**src/rtl/seg_scan_decoder.sv**
```systemverilog
// seg_scan_decoder: monitors a multiplexed 4-digit 7-segment bus and turns
// each scanned digit back into a nibble. It assembles complete frames and
// flags undecodable glyphs, multi-hot selects and frame timeouts.
module seg_scan_decoder #(
  parameter int STABLE_CYC = 4,
  parameter int TO_W       = 20
) (
  input  logic        clk,
  input  logic        rst_n,
  input  logic [3:0]  digit_sel,
  input  logic [7:0]  seg,
  output logic [15:0] frame_bcd,
  output logic [3:0]  frame_dp,
  output logic [3:0]  frame_blank,
  output logic        frame_err,
  output logic        frame_valid,
  output logic        timeout
);

  localparam int              CNT_W   = $clog2(STABLE_CYC);
  localparam logic [CNT_W-1:0] CNT_MAX = CNT_W'(STABLE_CYC - 1);
  localparam logic [TO_W-1:0]  TO_MAX  = '1;

  typedef enum logic {S_TRACK, S_HELD} state_t;

  state_t            state, state_next;
  logic [3:0]        sel_s1, sel_s2, sel_p;
  logic [7:0]        seg_s1, seg_s2, seg_p;
  logic [CNT_W-1:0]  cnt;
  logic [TO_W-1:0]   to_cnt;
  logic [3:0]        mask, mask_next;
  logic [15:0]       shadow_bcd, bcd_next;
  logic [3:0]        dp_sh, dp_next;
  logic [3:0]        blank_sh, blank_next;
  logic              err_sh, err_next;
  logic              changed, stable, one_hot, capture, multi_err;
  logic              complete, to_hit, clear;
  logic [1:0]        sel_idx;
  logic [3:0]        glyph_val;
  logic              glyph_blank, glyph_bad;

  // Two-flop synchronizers for the asynchronous display bus.
  always_ff @(posedge clk or negedge rst_n) begin
    if (!rst_n) begin
      sel_s1 <= '0;
      sel_s2 <= '0;
      seg_s1 <= '0;
      seg_s2 <= '0;
    end else begin
      sel_s1 <= digit_sel;
      sel_s2 <= sel_s1;
      seg_s1 <= seg;
      seg_s2 <= seg_s1;
    end
  end

  assign changed = ({sel_s2, seg_s2} != {sel_p, seg_p});
  assign stable  = (cnt == CNT_MAX) && !changed;
  assign one_hot = (sel_s2 != 4'b0) && ((sel_s2 & (sel_s2 - 4'd1)) == 4'b0);

  // Stability counter: counts consecutive identical synchronized samples.
  always_ff @(posedge clk or negedge rst_n) begin
    if (!rst_n) begin
      sel_p <= '0;
      seg_p <= '0;
      cnt   <= '0;
    end else begin
      sel_p <= sel_s2;
      seg_p <= seg_s2;
      if (changed)
        cnt <= '0;
      else if (cnt != CNT_MAX)
        cnt <= cnt + 1'b1;
    end
  end

  // Capture FSM state register.
  always_ff @(posedge clk or negedge rst_n) begin
    if (!rst_n)
      state <= S_TRACK;
    else
      state <= state_next;
  end

  // Capture FSM: one capture per stable dwell, re-armed by any bus change.
  always_comb begin
    state_next = state;
    capture    = 1'b0;
    multi_err  = 1'b0;
    case (state)
      S_TRACK: begin
        if (stable && (sel_s2 != 4'b0)) begin
          state_next = S_HELD;
          if (one_hot)
            capture = 1'b1;
          else
            multi_err = 1'b1;
        end
      end
      S_HELD: begin
        if (changed)
          state_next = S_TRACK;
      end
      default: state_next = S_TRACK;
    endcase
  end

  // One-hot select to digit index.
  always_comb begin
    sel_idx = 2'd0;
    case (sel_s2)
      4'b0010: sel_idx = 2'd1;
      4'b0100: sel_idx = 2'd2;
      4'b1000: sel_idx = 2'd3;
      default: sel_idx = 2'd0;
    endcase
  end

  // Glyph decode of segments a..g back to a nibble.
  always_comb begin
    glyph_val   = 4'hE;
    glyph_blank = 1'b0;
    glyph_bad   = 1'b0;
    case (seg_s2[7:1])
      7'b1111110: glyph_val = 4'h0;
      7'b0110000: glyph_val = 4'h1;
      7'b1101101: glyph_val = 4'h2;
      7'b1111001: glyph_val = 4'h3;
      7'b0110011: glyph_val = 4'h4;
      7'b1011011: glyph_val = 4'h5;
      7'b1011111: glyph_val = 4'h6;
      7'b1110000: glyph_val = 4'h7;
      7'b1111111: glyph_val = 4'h8;
      7'b1111011: glyph_val = 4'h9;
      7'b1000111: glyph_val = 4'hF;
      7'b1001110: glyph_val = 4'hC;
      7'b0000000: begin
        glyph_val   = 4'hA;
        glyph_blank = 1'b1;
      end
      default: begin
        glyph_val = 4'hE;
        glyph_bad = 1'b1;
      end
    endcase
  end

  assign complete = (mask == 4'b1111);
  assign to_hit   = !complete && (to_cnt == TO_MAX - 1'b1);
  assign clear    = complete || to_hit;

  // Next shadow state: frame close/timeout clears first, then a capture lands in the new frame.
  always_comb begin
    mask_next  = clear ? 4'b0 : mask;
    blank_next = clear ? 4'b0 : blank_sh;
    err_next   = clear ? 1'b0 : err_sh;
    bcd_next   = shadow_bcd;
    dp_next    = dp_sh;
    if (multi_err)
      err_next = 1'b1;
    if (capture) begin
      mask_next[sel_idx]  = 1'b1;
      blank_next[sel_idx] = glyph_blank;
      dp_next[sel_idx]    = seg_s2[0];
      bcd_next[{sel_idx, 2'b00} +: 4] = glyph_val;
      if (glyph_bad)
        err_next = 1'b1;
    end
  end

  // Shadow registers, frame outputs and the sticky frame timeout.
  always_ff @(posedge clk or negedge rst_n) begin
    if (!rst_n) begin
      mask        <= '0;
      shadow_bcd  <= '0;
      dp_sh       <= '0;
      blank_sh    <= '0;
      err_sh      <= 1'b0;
      to_cnt      <= '0;
      timeout     <= 1'b0;
      frame_bcd   <= '0;
      frame_dp    <= '0;
      frame_blank <= '0;
      frame_err   <= 1'b0;
      frame_valid <= 1'b0;
    end else begin
      mask        <= mask_next;
      shadow_bcd  <= bcd_next;
      dp_sh       <= dp_next;
      blank_sh    <= blank_next;
      err_sh      <= err_next;
      frame_valid <= complete;
      if (complete) begin
        frame_bcd   <= shadow_bcd;
        frame_dp    <= dp_sh;
        frame_blank <= blank_sh;
        frame_err   <= err_sh;
        to_cnt      <= '0;
        timeout     <= 1'b0;
      end else if (to_cnt != TO_MAX) begin
        to_cnt <= to_cnt + 1'b1;
        if (to_hit)
          timeout <= 1'b1;
      end
    end
  end

endmodule

```
**config.mk**
```make
export PLATFORM = asap7
export DESIGN_NAME = seg_scan_decoder
export DESIGN_NICKNAME = d
export VERILOG_FILES = /design/src/rtl/seg_scan_decoder.sv
export SDC_FILE = /design/constraint.sdc
export NUM_CORES = 1
export LEC_CHECK = 0
export ABC_CLOCK_PERIOD_IN_PS = 360
export BUFFER_PORTS_ARGS = -buffer_cell BUFx2_ASAP7_75t_R
export CORE_ASPECT_RATIO = 1.25
export CORE_UTILIZATION = 60
export CORNER = TC
export DETAILED_ROUTE_END_ITERATION = 7
export PLACE_DENSITY = 0.81
export REMOVE_ABC_BUFFERS = 1
export SYNTH_ARGS = -nofsm -noshare
export SYNTH_HDL_FRONTEND = slang
export SYNTH_SLANG_ARGS = --single-unit
```
**constraint.sdc**
```tcl
# times in ps, capacitances in fF
create_clock -name clk -period 360 [get_ports clk]
set_input_delay 0 -clock clk [delete_from_list [all_inputs] [get_ports clk]]
set_output_delay 0 -clock clk [all_outputs]
set_load 2 [all_outputs]
```
**asap7_excerpts/config.mk**
```make
# From asap7/config.mk (excerpt)
# A value set with ?= is a default, which the design's own settings replace.
export DONT_USE_CELLS          = *x1p*_ASAP7* *xp*_ASAP7*
export DONT_USE_CELLS          += SDF* ICG*
export PLACE_DENSITY ?= 0.60
export MIN_ROUTING_LAYER       ?= M2
export MIN_CLK_ROUTING_LAYER   ?= M4
export MAX_ROUTING_LAYER       ?= M7
```
**asap7_excerpts/tech.lef**
```lef
# From asap7/lef/asap7_tech_1x_201209.lef (excerpt)
LAYER M1
  TYPE ROUTING ;
  DIRECTION VERTICAL ;
  PITCH 0.036 ;
  WIDTH 0.018 ;
END M1
LAYER M2
  TYPE ROUTING ;
  DIRECTION HORIZONTAL ;
  WIDTH 0.018 ;
  PITCH 0.045 0.036 ;
END M2
LAYER M3
  TYPE ROUTING ;
  DIRECTION VERTICAL ;
  PITCH 0.036 ;
  WIDTH 0.018 ;
END M3
LAYER M4
  TYPE ROUTING ;
  DIRECTION HORIZONTAL ;
  PITCH 0.048 ;
  WIDTH 0.024 ;
END M4
LAYER M5
  TYPE ROUTING ;
  DIRECTION VERTICAL ;
  PITCH 0.048 ;
  WIDTH 0.024 ;
END M5
LAYER M6
  TYPE ROUTING ;
  DIRECTION HORIZONTAL ;
  PITCH 0.064 ;
  WIDTH 0.032 ;
END M6
LAYER M7
  TYPE ROUTING ;
  DIRECTION VERTICAL ;
  PITCH 0.064 ;
  WIDTH 0.032 ;
  TYPE ROUTING ;
  DIRECTION VERTICAL ;
END M7
# From asap7/lef/asap7sc7p5t_28_R_1x_220121a.lef (excerpt)
SITE asap7sc7p5t
  CLASS CORE ;
  SIZE 0.054 BY 0.270 ;
END asap7sc7p5t
```
**asap7_excerpts/setRC.tcl**
```tcl
# From asap7/setRC.tcl (excerpt)
# kohm/um and fF/um, for estimates until the routed wires are extracted.
set_layer_rc -layer M2 -resistance 4.62311E-02 -capacitance 1.84542E-01
set_layer_rc -layer M3 -resistance 3.63251E-02 -capacitance 1.53955E-01
set_layer_rc -layer M4 -resistance 2.03083E-02 -capacitance 1.89434E-01
set_layer_rc -layer M5 -resistance 1.93005E-02 -capacitance 1.71593E-01
set_layer_rc -layer M6 -resistance 1.18619E-02 -capacitance 1.76146E-01
set_layer_rc -layer M7 -resistance 1.25311E-02 -capacitance 1.47030E-01
set_wire_rc -signal -resistance 3.23151E-02 -capacitance 1.73323E-01
set_wire_rc -clock -resistance 5.13971E-02 -capacitance 1.44549E-01
```
**asap7_excerpts/cells.lib**
```liberty
/* Excerpt of the cell library that the flow read, with its values unchanged. Cells: for some kinds
   of gate, the type with the most instances after synthesis. It also covers part of the worst setup
   path after synthesis. Some of that path's arcs have their delay table, with only the index points
   near the path's slews and loads. Of an arc's conditions, only those that set its delay on the
   path are kept. Units and nominal conditions, the same in each file, are given once. Everything
   else is left out. */
/* asap7/lib/NLDM/asap7sc7p5t_INVBUF_RVT_TT_nldm_220122.lib.gz */
library (asap7sc7p5t_INVBUF_RVT_TT_nldm_211120) {
  delay_model : table_lookup;
  capacitive_load_unit (1,ff);
  leakage_power_unit : "1pW";
  time_unit : "1ps";
  voltage_unit : "1V";
  nom_temperature : 25;
  nom_voltage : 0.7;
  operating_conditions (PVT_0P7V_25C) {
    process : 1;
    temperature : 25;
    voltage : 0.7;
  }
  cell (INVx1_ASAP7_75t_R) {
    area : 0.04374;
    leakage_power () {
      value : 51.1588;
    }
    pin (Y) {
      direction : output;
      function : "!A";
      max_capacitance : 46.08;
    }
    pin (A) {
      direction : input;
      capacitance : 0.619928;
      rise_capacitance : 0.619928;
      fall_capacitance : 0.619647;
    }
  }
}
/* asap7/lib/NLDM/asap7sc7p5t_OA_RVT_TT_nldm_211120.lib.gz */
library (asap7sc7p5t_OA_RVT_TT_nldm_211120) {
  lu_table_template (delay_template_7x7_x1) {
    variable_1 : input_net_transition;
    variable_2 : total_output_net_capacitance;
  }
  cell (OA21x2_ASAP7_75t_R) {
    area : 0.10206;
    leakage_power () {
      value : 177.822;
    }
    pin (Y) {
      direction : output;
      function : "(A1 * B) + (A2 * B)";
      max_capacitance : 92.16;
      timing () {
        related_pin : "A2";
        timing_sense : positive_unate;
        timing_type : combinational;
        cell_fall (delay_template_7x7_x1) {
          index_1 ("20, 40");
          index_2 ("1.44, 2.88");
          values ( \
            "28.2634, 31.7266", \
            "34.282, 37.7652" \
          );
        }
      }
    }
    pin (A1) {
      direction : input;
      capacitance : 0.554684;
      rise_capacitance : 0.547145;
      fall_capacitance : 0.554684;
    }
    pin (A2) {
      direction : input;
      capacitance : 0.584891;
      rise_capacitance : 0.583924;
      fall_capacitance : 0.584891;
    }
    pin (B) {
      direction : input;
      capacitance : 0.572654;
      rise_capacitance : 0.572654;
      fall_capacitance : 0.565111;
    }
  }
}
/* asap7/lib/NLDM/asap7sc7p5t_SEQ_RVT_TT_nldm_220123.lib */
library (asap7sc7p5t_SEQ_RVT_TT_nldm_220123) {
  lu_table_template (delay_template_7x7) {
    variable_1 : input_net_transition;
    variable_2 : total_output_net_capacitance;
  }
  cell (DFFASRHQNx1_ASAP7_75t_R) {
    area : 0.37908;
    leakage_power () {
      value : 288.555;
    }
    pin (QN) {
      direction : output;
      function : "IQN";
      max_capacitance : 46.08;
      timing () {
        related_pin : "CLK";
        timing_sense : non_unate;
        timing_type : rising_edge;
        cell_fall (delay_template_7x7) {
          index_1 ("5, 10, 20");
          index_2 ("1.44, 2.88, 5.76");
          values ( \
            "58.133, 67.2161, 80.6453", \
            "59.8579, 68.9454, 82.3745", \
            "63.2169, 72.3062, 85.7377" \
          );
        }
      }
    }
    pin (CLK) {
      direction : input;
      capacitance : 0.462899;
      rise_capacitance : 0.462899;
      fall_capacitance : 0.461096;
    }
    pin (D) {
      direction : input;
      capacitance : 0.561679;
      rise_capacitance : 0.561679;
      fall_capacitance : 0.558755;
    }
    pin (RESETN) {
      direction : input;
      capacitance : 0.73979;
      rise_capacitance : 0.73979;
      fall_capacitance : 0.737324;
    }
    pin (SETN) {
      direction : input;
      capacitance : 1.07945;
      rise_capacitance : 1.07724;
      fall_capacitance : 1.07945;
    }
    ff (IQN,IQNN) {
      clear : "!SETN";
      clocked_on : "CLK";
      next_state : "!D";
      preset : "!RESETN";
    }
  }
}
/* asap7/lib/NLDM/asap7sc7p5t_SIMPLE_RVT_TT_nldm_211120.lib.gz */
library (asap7sc7p5t_SIMPLE_RVT_TT_nldm_211120) {
  lu_table_template (delay_template_7x7_x1) {
    variable_1 : input_net_transition;
    variable_2 : total_output_net_capacitance;
  }
  cell (NAND2x1_ASAP7_75t_R) {
    area : 0.08748;
    leakage_power () {
      value : 91.2355;
    }
    pin (Y) {
      direction : output;
      function : "(!A) + (!B)";
      max_capacitance : 46.08;
    }
    pin (A) {
      direction : input;
      capacitance : 0.990183;
      rise_capacitance : 0.990183;
      fall_capacitance : 0.953971;
    }
    pin (B) {
      direction : input;
      capacitance : 0.990331;
      rise_capacitance : 0.988843;
      fall_capacitance : 0.990331;
    }
  }
  cell (OR3x1_ASAP7_75t_R) {
    area : 0.08748;
    leakage_power () {
      value : 98.7865;
    }
    pin (Y) {
      direction : output;
      function : "(A) + (B) + (C)";
      max_capacitance : 46.08;
    }
    pin (A) {
      direction : input;
      capacitance : 0.591509;
      rise_capacitance : 0.591509;
      fall_capacitance : 0.589412;
    }
    pin (B) {
      direction : input;
      capacitance : 0.553062;
      rise_capacitance : 0.541743;
      fall_capacitance : 0.553062;
    }
    pin (C) {
      direction : input;
      capacitance : 0.553348;
      rise_capacitance : 0.540973;
      fall_capacitance : 0.553348;
    }
  }
  cell (OR4x1_ASAP7_75t_R) {
    area : 0.10206;
    pin (Y) {
      direction : output;
      function : "(A) + (B) + (C) + (D)";
      max_capacitance : 46.08;
      timing () {
        related_pin : "D";
        timing_sense : positive_unate;
        timing_type : combinational;
        cell_fall (delay_template_7x7_x1) {
          index_1 ("20, 40, 80");
          index_2 ("1.44, 2.88, 5.76");
          values ( \
            "43.6281, 50.2253, 61.2706", \
            "47.0284, 53.5922, 64.6341", \
            "52.0525, 58.8766, 70.0989" \
          );
        }
      }
    }
    pin (A) {
      direction : input;
      capacitance : 0.596175;
      rise_capacitance : 0.596175;
      fall_capacitance : 0.592498;
    }
    pin (B) {
      direction : input;
      capacitance : 0.551855;
      rise_capacitance : 0.541074;
      fall_capacitance : 0.551855;
    }
    pin (C) {
      direction : input;
      capacitance : 0.547777;
      rise_capacitance : 0.537029;
      fall_capacitance : 0.547777;
    }
    pin (D) {
      direction : input;
      capacitance : 0.567232;
      rise_capacitance : 0.554792;
      fall_capacitance : 0.567232;
    }
  }
  cell (OR4x2_ASAP7_75t_R) {
    area : 0.11664;
    pin (Y) {
      direction : output;
      function : "(A) + (B) + (C) + (D)";
      max_capacitance : 92.16;
      timing () {
        related_pin : "C";
        timing_sense : positive_unate;
        timing_type : combinational;
        cell_fall (delay_template_7x7_x1) {
          index_1 ("5, 10");
          index_2 ("1.44, 2.88, 5.76");
          values ( \
            "44.7413, 49.4494, 56.8779", \
            "45.8461, 50.5605, 57.9563" \
          );
        }
      }
    }
    pin (A) {
      direction : input;
      capacitance : 0.594252;
      rise_capacitance : 0.594252;
      fall_capacitance : 0.593237;
    }
    pin (B) {
      direction : input;
      capacitance : 0.551577;
      rise_capacitance : 0.539858;
      fall_capacitance : 0.551577;
    }
    pin (C) {
      direction : input;
      capacitance : 0.548324;
      rise_capacitance : 0.536945;
      fall_capacitance : 0.548324;
    }
    pin (D) {
      direction : input;
      capacitance : 0.565738;
      rise_capacitance : 0.553435;
      fall_capacitance : 0.565738;
    }
  }
  cell (XOR2x2_ASAP7_75t_R) {
    area : 0.16038;
    pin (Y) {
      direction : output;
      function : "(A * !B) + (!A * B)";
      max_capacitance : 92.16;
      timing () {
        related_pin : "B";
        timing_sense : positive_unate;
        timing_type : combinational;
        when : "!A";
        cell_fall (delay_template_7x7_x1) {
          index_1 ("40, 80, 160");
          index_2 ("1.44, 2.88, 5.76");
          values ( \
            "35.2004, 38.8317, 44.7506", \
            "42.8682, 46.6986, 52.813", \
            "54.2925, 58.3857, 64.789" \
          );
        }
      }
    }
    pin (A) {
      direction : input;
      capacitance : 0.920837;
      rise_capacitance : 0.839147;
      fall_capacitance : 0.920837;
    }
    pin (B) {
      direction : input;
      capacitance : 0.972031;
      rise_capacitance : 0.972031;
      fall_capacitance : 0.964337;
    }
  }
}
```
# Word level (Yosys, flattened, before mapping)
# Index checks and enable logic that the tools add are counted.
[op_classes]
n_addsub = 4
magnitude_cmp = 2
n_eq_ne = 21
shifts = 2
mux = 32
bitwise = 3
reduce_logical = 16
[op_table]
columns = ["cell", "n"]
rows = [
  ["7-bit == test (second input constant)", 10],
  ["4-bit case mux with 13 select lines", 1],
  ["20-bit 2-to-1 mux", 2],
  ["20-bit by 1-bit adder with 20-bit output (second input constant)", 1],
  ["20-bit == test (second input constant)", 1],
  ["20-bit != test (second input constant)", 1],
  ["1-bit 2-to-1 mux", 17],
  ["16-bit bitwise mux", 1],
  ["4-bit 2-to-1 mux", 4],
  ["4-bit by 6-bit variable shift with 16-bit output (first input constant)", 1],
  ["4-bit by 6-bit indexed part select with 16-bit output", 1],
  ["7-bit by 6-bit == test with 1-bit output (second input constant)", 2],
  ["13-bit OR reduction", 1],
  ["12-bit != test", 1],
  ["4-bit bitwise mux", 2],
  ["4-bit == test (second input constant)", 2],
  ["7-bit zero test", 1],
  ["4-bit negation with 6-bit output", 1],
  ["2-bit case mux with 3 select lines", 1],
  ["2-bit nonzero test", 3],
  ["1-bit logical AND", 5],
  ["4-bit AND", 1],
  ["4-bit by 2-bit == test with 1-bit output (second input constant)", 1],
  ["4-bit by 3-bit == test with 1-bit output (second input constant)", 1],
  ["other kinds (16)", 18],
]
[totals]
register_bits = 115
input_bits = 14
out_inout_bits = 27
wordCells = 100

# Longest topological paths before layout
[depth]
depth_word = 10
depth_mapped = 7

# Worst setup path before layout
# No wires, ideal clock.
[synth_timing]
path_kind = "reg-to-reg"
startpoint = "register sel_s2[1]"
endpoint = "register shadow_bcd[12]"
arrival_ps = 289.9
path_slack_ps = 61.5
stages_incl_launch_ff = 6
path_buffers = 0
synth_period_minus_slack_ps = 298.5
cell_sequence = "DFFASRHQNx1 -> XOR2x2 -> OR4x2 -> OR5x1 -> OR4x1 -> OA21x2"
[synth_via]
elab_chain_len = 7
elab_cells_between_ends = 20
cone_classes = "2 x add/sub; 4 x eq/ne; 2 x shift; 5 x mux; 1 x bitwise; 6 x reduce/logical"
[synth_lines]
columns = ["item", "line_no", "source"]
rows = [
  ["start, declared", "27", "logic [3:0] sel_s1, sel_s2, sel_p;"],
  ["start signal, assigned", "51", "sel_s2 <= sel_s1;"],
  ["parallel branches: the longest is 7 deep, another holds 4-bit negation with 6-bit output", "-", ""],
  ["end signal, assigned", "188", "shadow_bcd <= bcd_next;"],
  ["end, declared", "32", "logic [15:0] shadow_bcd, bcd_next;"],
]
# Parallel ways; which one is timed is not known.
# A chain may end at the register's enable or synchronous reset.

# Worst setup path in the final report
[layout_timing]
startpoint = "register sel_s2[1]"
endpoint = "register shadow_bcd[14]"
# The elaborated chain is that of the path after synthesis.

# Use of the excerpt's cells after synthesis
[synth_cells_by_type]
columns = ["lib_cell", "n", "total_area_um2"]
rows = [
  ["DFFASRHQNx1", 115, 43.594],
  ["INVx1", 59, 2.581],
  ["NAND2x1", 51, 4.461],
  ["OA21x2", 48, 4.899],
  ["OR3x1", 23, 2.012],
  ["OR4x1", 20, 2.041],
  ["XOR2x2", 14, 2.245],
  ["OR4x2", 1, 0.117],
  ["other types (27)", 146, 15.921],
  ["total", 477, 77.872],
]

# Slew, load and delay along the worst setup path after synthesis
# No wires, ideal clock.
[synth_launch]
path_kind = "reg-to-reg"
launch_clock_arrival_ps = 0.0
[synth_arcs]
columns = ["lib_cell", "arc", "edges", "in_slew_ps", "output_load_fF", "cell_delay_ps", "out_arrival_ps"]
rows = [
  ["DFFASRHQNx1", "CLK->QN", "rise->fall", 0.0, 4.68, 73.9, 73.9],
  ["XOR2x2", "B->Y", "fall->fall", 49.6, 0.55, 34.8, 108.6],
  ["OR4x2", "C->Y", "fall->fall", 9.6, 3.43, 51.9, 160.5],
  ["OR5x1", "B->Y", "fall->fall", 24.5, 2.24, 53.0, 213.6],
  ["OR4x1", "D->Y", "fall->fall", 27.1, 2.30, 48.8, 262.3],
  ["OA21x2", "A2->Y", "fall->fall", 24.9, 0.56, 27.6, 289.9],
]
[synth_capture]
arrival_ps = 289.9
t_required_ps = 351.5
path_slack_ps = 61.5

==> impl_metrics.ini <==
[routing]
routed-via-count = 5207
wirelength_mm = 1.35
ant_nets = 0
drtIter0Drc = 248
via_per_inst = 6.35
wl_per_cell_microns = 1.65
firstDrtPassIters = 4
remaining_drc_errors = 0

[timing]
clock-skew-final_ps = 6.82
rsz0062_at_grt = no
hold_viol_final = 0
min_period_ps = 320
relSlewSlack_pct = 15.3
drv_slew = 0
final.period_utilization_pct = 88.8
finalSetupTns_ps = 0
max_freq_ghz = 3.13
tightest_slew_ps = 271
finalSetupViolations = 0

[synthesis]
ys_seq_area_share_pct = 56.0
syn_avg_cell_area_sq_um = 0.163
yosysTopAreaCell = DFFASRHQNx1
ys_warn_count = 1
ys_types = 35
ys_ff_latch = 115
synthesis.area_sq_um = 77.9
synthFlopType = DFFASRHQNx1
synth_cells = 477
synth_area_leaders = DFFASRHQNx1, OA21x2, NAND2x1, INVx1, XOR2x2
async_reset_ff_share_pct = 100
synth_top_area_share_pct = 56.0

[clock_tree]
numCtsBuffers = 17
clk_pin_slew_ps = 14
cts.path.max_buffers = 2
cts_setup_buffers = 0
clock_latency_ps = 84
cts.sinks = 115
cts-root-buf = BUFx4
cts_tree = built
htreeDepth = 4

[finish]
drive_gt1_share_pct = 34.6
n_fill_cell = 595
antennaDiodeCount = 0
final_nets = 729
syn_to_final_growth_pct = 26.4

[pwr]
p_sw_share_pct = 28.3
leakage_uw = 0.0736
pwr-share-clk_pct = 57.8
seq_power_share_pct = 34.3
ir_drop_mv = 4.42
p_int_uw = 515
combPwrFrac_pct = 7.9
p_sw_uw = 203
p_total_uw = 718
power_density_mw_per_mm2 = 7300

[worst_setup_path]
start_kind = register
critPathRequiredTime_ps = 436
crit_arrival_ps = 395
r2r_slack_ps = 40
end_kind = register
path_cells = XOR2x2, OR4x2, OR4x1, OR3x1, OA21x2
crit_type = reg -> reg
slowest_stage = DFFASRHQNx1
max_stage_delay_ps = 81
worst-path-max-fanout = 9

[run]
cap_violations = 0

[floorplanning]
ios = 41
dieArea_sq_um = 180
coreArea_sq_um = 126
start_util_pct = 61.8
die-height_microns = 14.7
die_w_microns = 12.2
rows = 46

[place]
io_buffers = 40
place_congestion = 0.590
hpwl_microns = 913

[global_routing]
grtUsagem3_pct = 21.8
grt_max_degree = 61
use_m2_pct = 19.3
gr-total-overflow = 0
top_usage_layer = M3
use_m4_pct = 3.04
grt_pass1_wl_mm = 2.27
grt_pass1_vias = 5050
track_usage_pct = 9.74

[min_path]
hold_class = in -> async

[outcome]
status = finished clean
power by group through the flow:
stage	clock network [uW]	logic, uW	registers, uW
after floorplan	0	24.5	254
after global placement	0	42.2	251
after detailed placement	0	42.9	251
after CTS	417	55.3	246
after global routing	432	59.8	246
final	415	56.7	246
synthesized netlist by cell type (all sizes together), types with 6 or more instances:
| cell | count |
|---|---|
| AND2 | 8 |
| AND3 | 9 |
| AND4 | 8 |
| AND5 | 6 |
| AO21 | 10 |
| AOI21 | 6 |
| BUF | 22 |
| DFFASRHQN | 115 |
| INV | 59 |
| NAND2 | 51 |
| NOR2 | 14 |
| NOR3 | 10 |
| OA21 | 48 |
| OAI21 | 14 |
| OR2 | 9 |
| OR3 | 23 |
| OR4 | 21 |
| OR5 | 10 |
| XOR2 | 16 |
sequential cells by signal, summed over array words and instances, names as in the netlist:
register	flops
frame_valid	1
timeout	1
frame_dp	4
to_cnt	20
dp_sh	4
frame_blank	4
frame_bcd	16
blank_sh	4
sel_p	4
mask	4
sel_s2	4
seg_s1	8
state	1
err_sh	1
sel_s1	4
cnt	2
seg_s2	8
seg_p	8
frame_err	1
shadow_bcd	16
metal layers:
| layer | share of wire, % | wire [microns] | up-vias |
|---|---|---|---|
| M7 | 0 | 0 | - |
| M1 | - | - | 1973 |
| M2 | 33 | 444 | 2881 |
| M5 | 3.2 | 43 | 0 |
| M4 | 8.6 | 116 | 49 |
| M6 | 0 | 0 | 0 |
| M3 | 55 | 749 | 304 |
final cells by class:
| cell class | instances | area, sq um | share of cell area [%] |
|---|---|---|---|
| clock buffer | 22 | 4.17 | 4.24 |
| tie | 115 | 5.03 | 5.11 |
| inverter | 59 | 2.60 | 2.64 |
| timing repair buffer | 127 | 9.71 | 9.87 |
| tap | 92 | 2.68 | 2.73 |
| clock inverter | 10 | 0.889 | 0.904 |
| multi-input combinational | 280 | 29.7 | 30.2 |
| sequential | 115 | 43.6 | 44.3 |
placed cells by master, fill, tap and decap left out, types with 2 or more instances in the layout:
| master | count |
|---|---|
| BUFx8 | 3 |
| AND5x1 | 6 |
| NAND2x1 | 51 |
| INVx3 | 2 |
| INVx1 | 58 |
| XNOR2x2 | 3 |
| OR5x1 | 10 |
| AOI21x1 | 6 |
| INVx4 | 5 |
| XOR2x2 | 14 |
| DFFASRHQNx1 | 115 |
| BUFx2 | 109 |
| OAI21x1 | 14 |
| OR2x2 | 9 |
| AND3x1 | 9 |
| AND4x1 | 8 |
| BUFx3 | 16 |
| OA211x2 | 5 |
| OR3x1 | 23 |
| BUFx10 | 17 |
| AO21x2 | 2 |
| OA21x2 | 48 |
| OR4x1 | 20 |
| BUFx6f | 3 |
| OAI22x1 | 3 |
| INVx5 | 3 |
| NOR3x1 | 10 |
| TIEHIx1 | 115 |
| NOR2x1 | 14 |
| XOR2x1 | 2 |
| AO21x1 | 8 |
| AND2x2 | 8 |
critical path, delay by kind of cell, from the launching register on:
family	cells	cell delay, ps
and+or+nand+nor	3	169
AOI/OAI and AO/OA	1	25
xor gates and xnor gates	1	36
DFF	1	81
final timing paths:
kind                                     startpoint                    endpoint  cells after the start
min in group clk                       digit_sel[3]         sel_s1[3]$_DFF_PN0_                      6
worst min register to register  seg_s1[5]$_DFF_PN0_         seg_s2[5]$_DFF_PN0_                      1
worst min-delay path                          rst_n      to_cnt[18]$_DFFE_PN0P_                      6
max in group asynchronous                     rst_n         seg_s1[5]$_DFF_PN0_                      5
worst max-delay path            sel_s2[1]$_DFF_PN0_  shadow_bcd[14]$_DFFE_PN0P_                      5
worst max register to register  sel_s2[1]$_DFF_PN0_  shadow_bcd[14]$_DFFE_PN0P_                      5
stage by stage:
step | std cells | util (%) | worst slack (ps) | area (sq um) | hold WS, ps
global placement | 719 | 70.0 | 50.2 | 88.3 | 5.37
detailed placement | 719 | 70.0 | 45.9 | 88.3 | 5.49
floorplan | 569 | - | -91.2 | 80.9 | -21.2
global route | 820 | 78.0 | 32.2 | 98.4 | 0.0890
finish | 820 | 78.0 | 40.3 | 98.4 | 0.964
CTS | 820 | 78.0 | 38.1 | 98.4 | 0.101
logic make-up (layout without fill, tap and decap cells):
group	Yosys count	in the layout	synth area share (%)
buf+inv	81	218	5.79
compound gates	91	91	12.9
simple gates	170	170	21.3
other cells	1	115	0.0562
flops	115	115	56.0
xor+xnor	19	19	3.95
what timing repair did:
| item | 4_1_cts | 5_1_grt |
|---|---|---|
| hold endpoints to repair | 72 | 0 |
| resized for setup | 0 | 0 |
| hold buffers | 69 | 0 |
(Power assumes the default switching activity.)
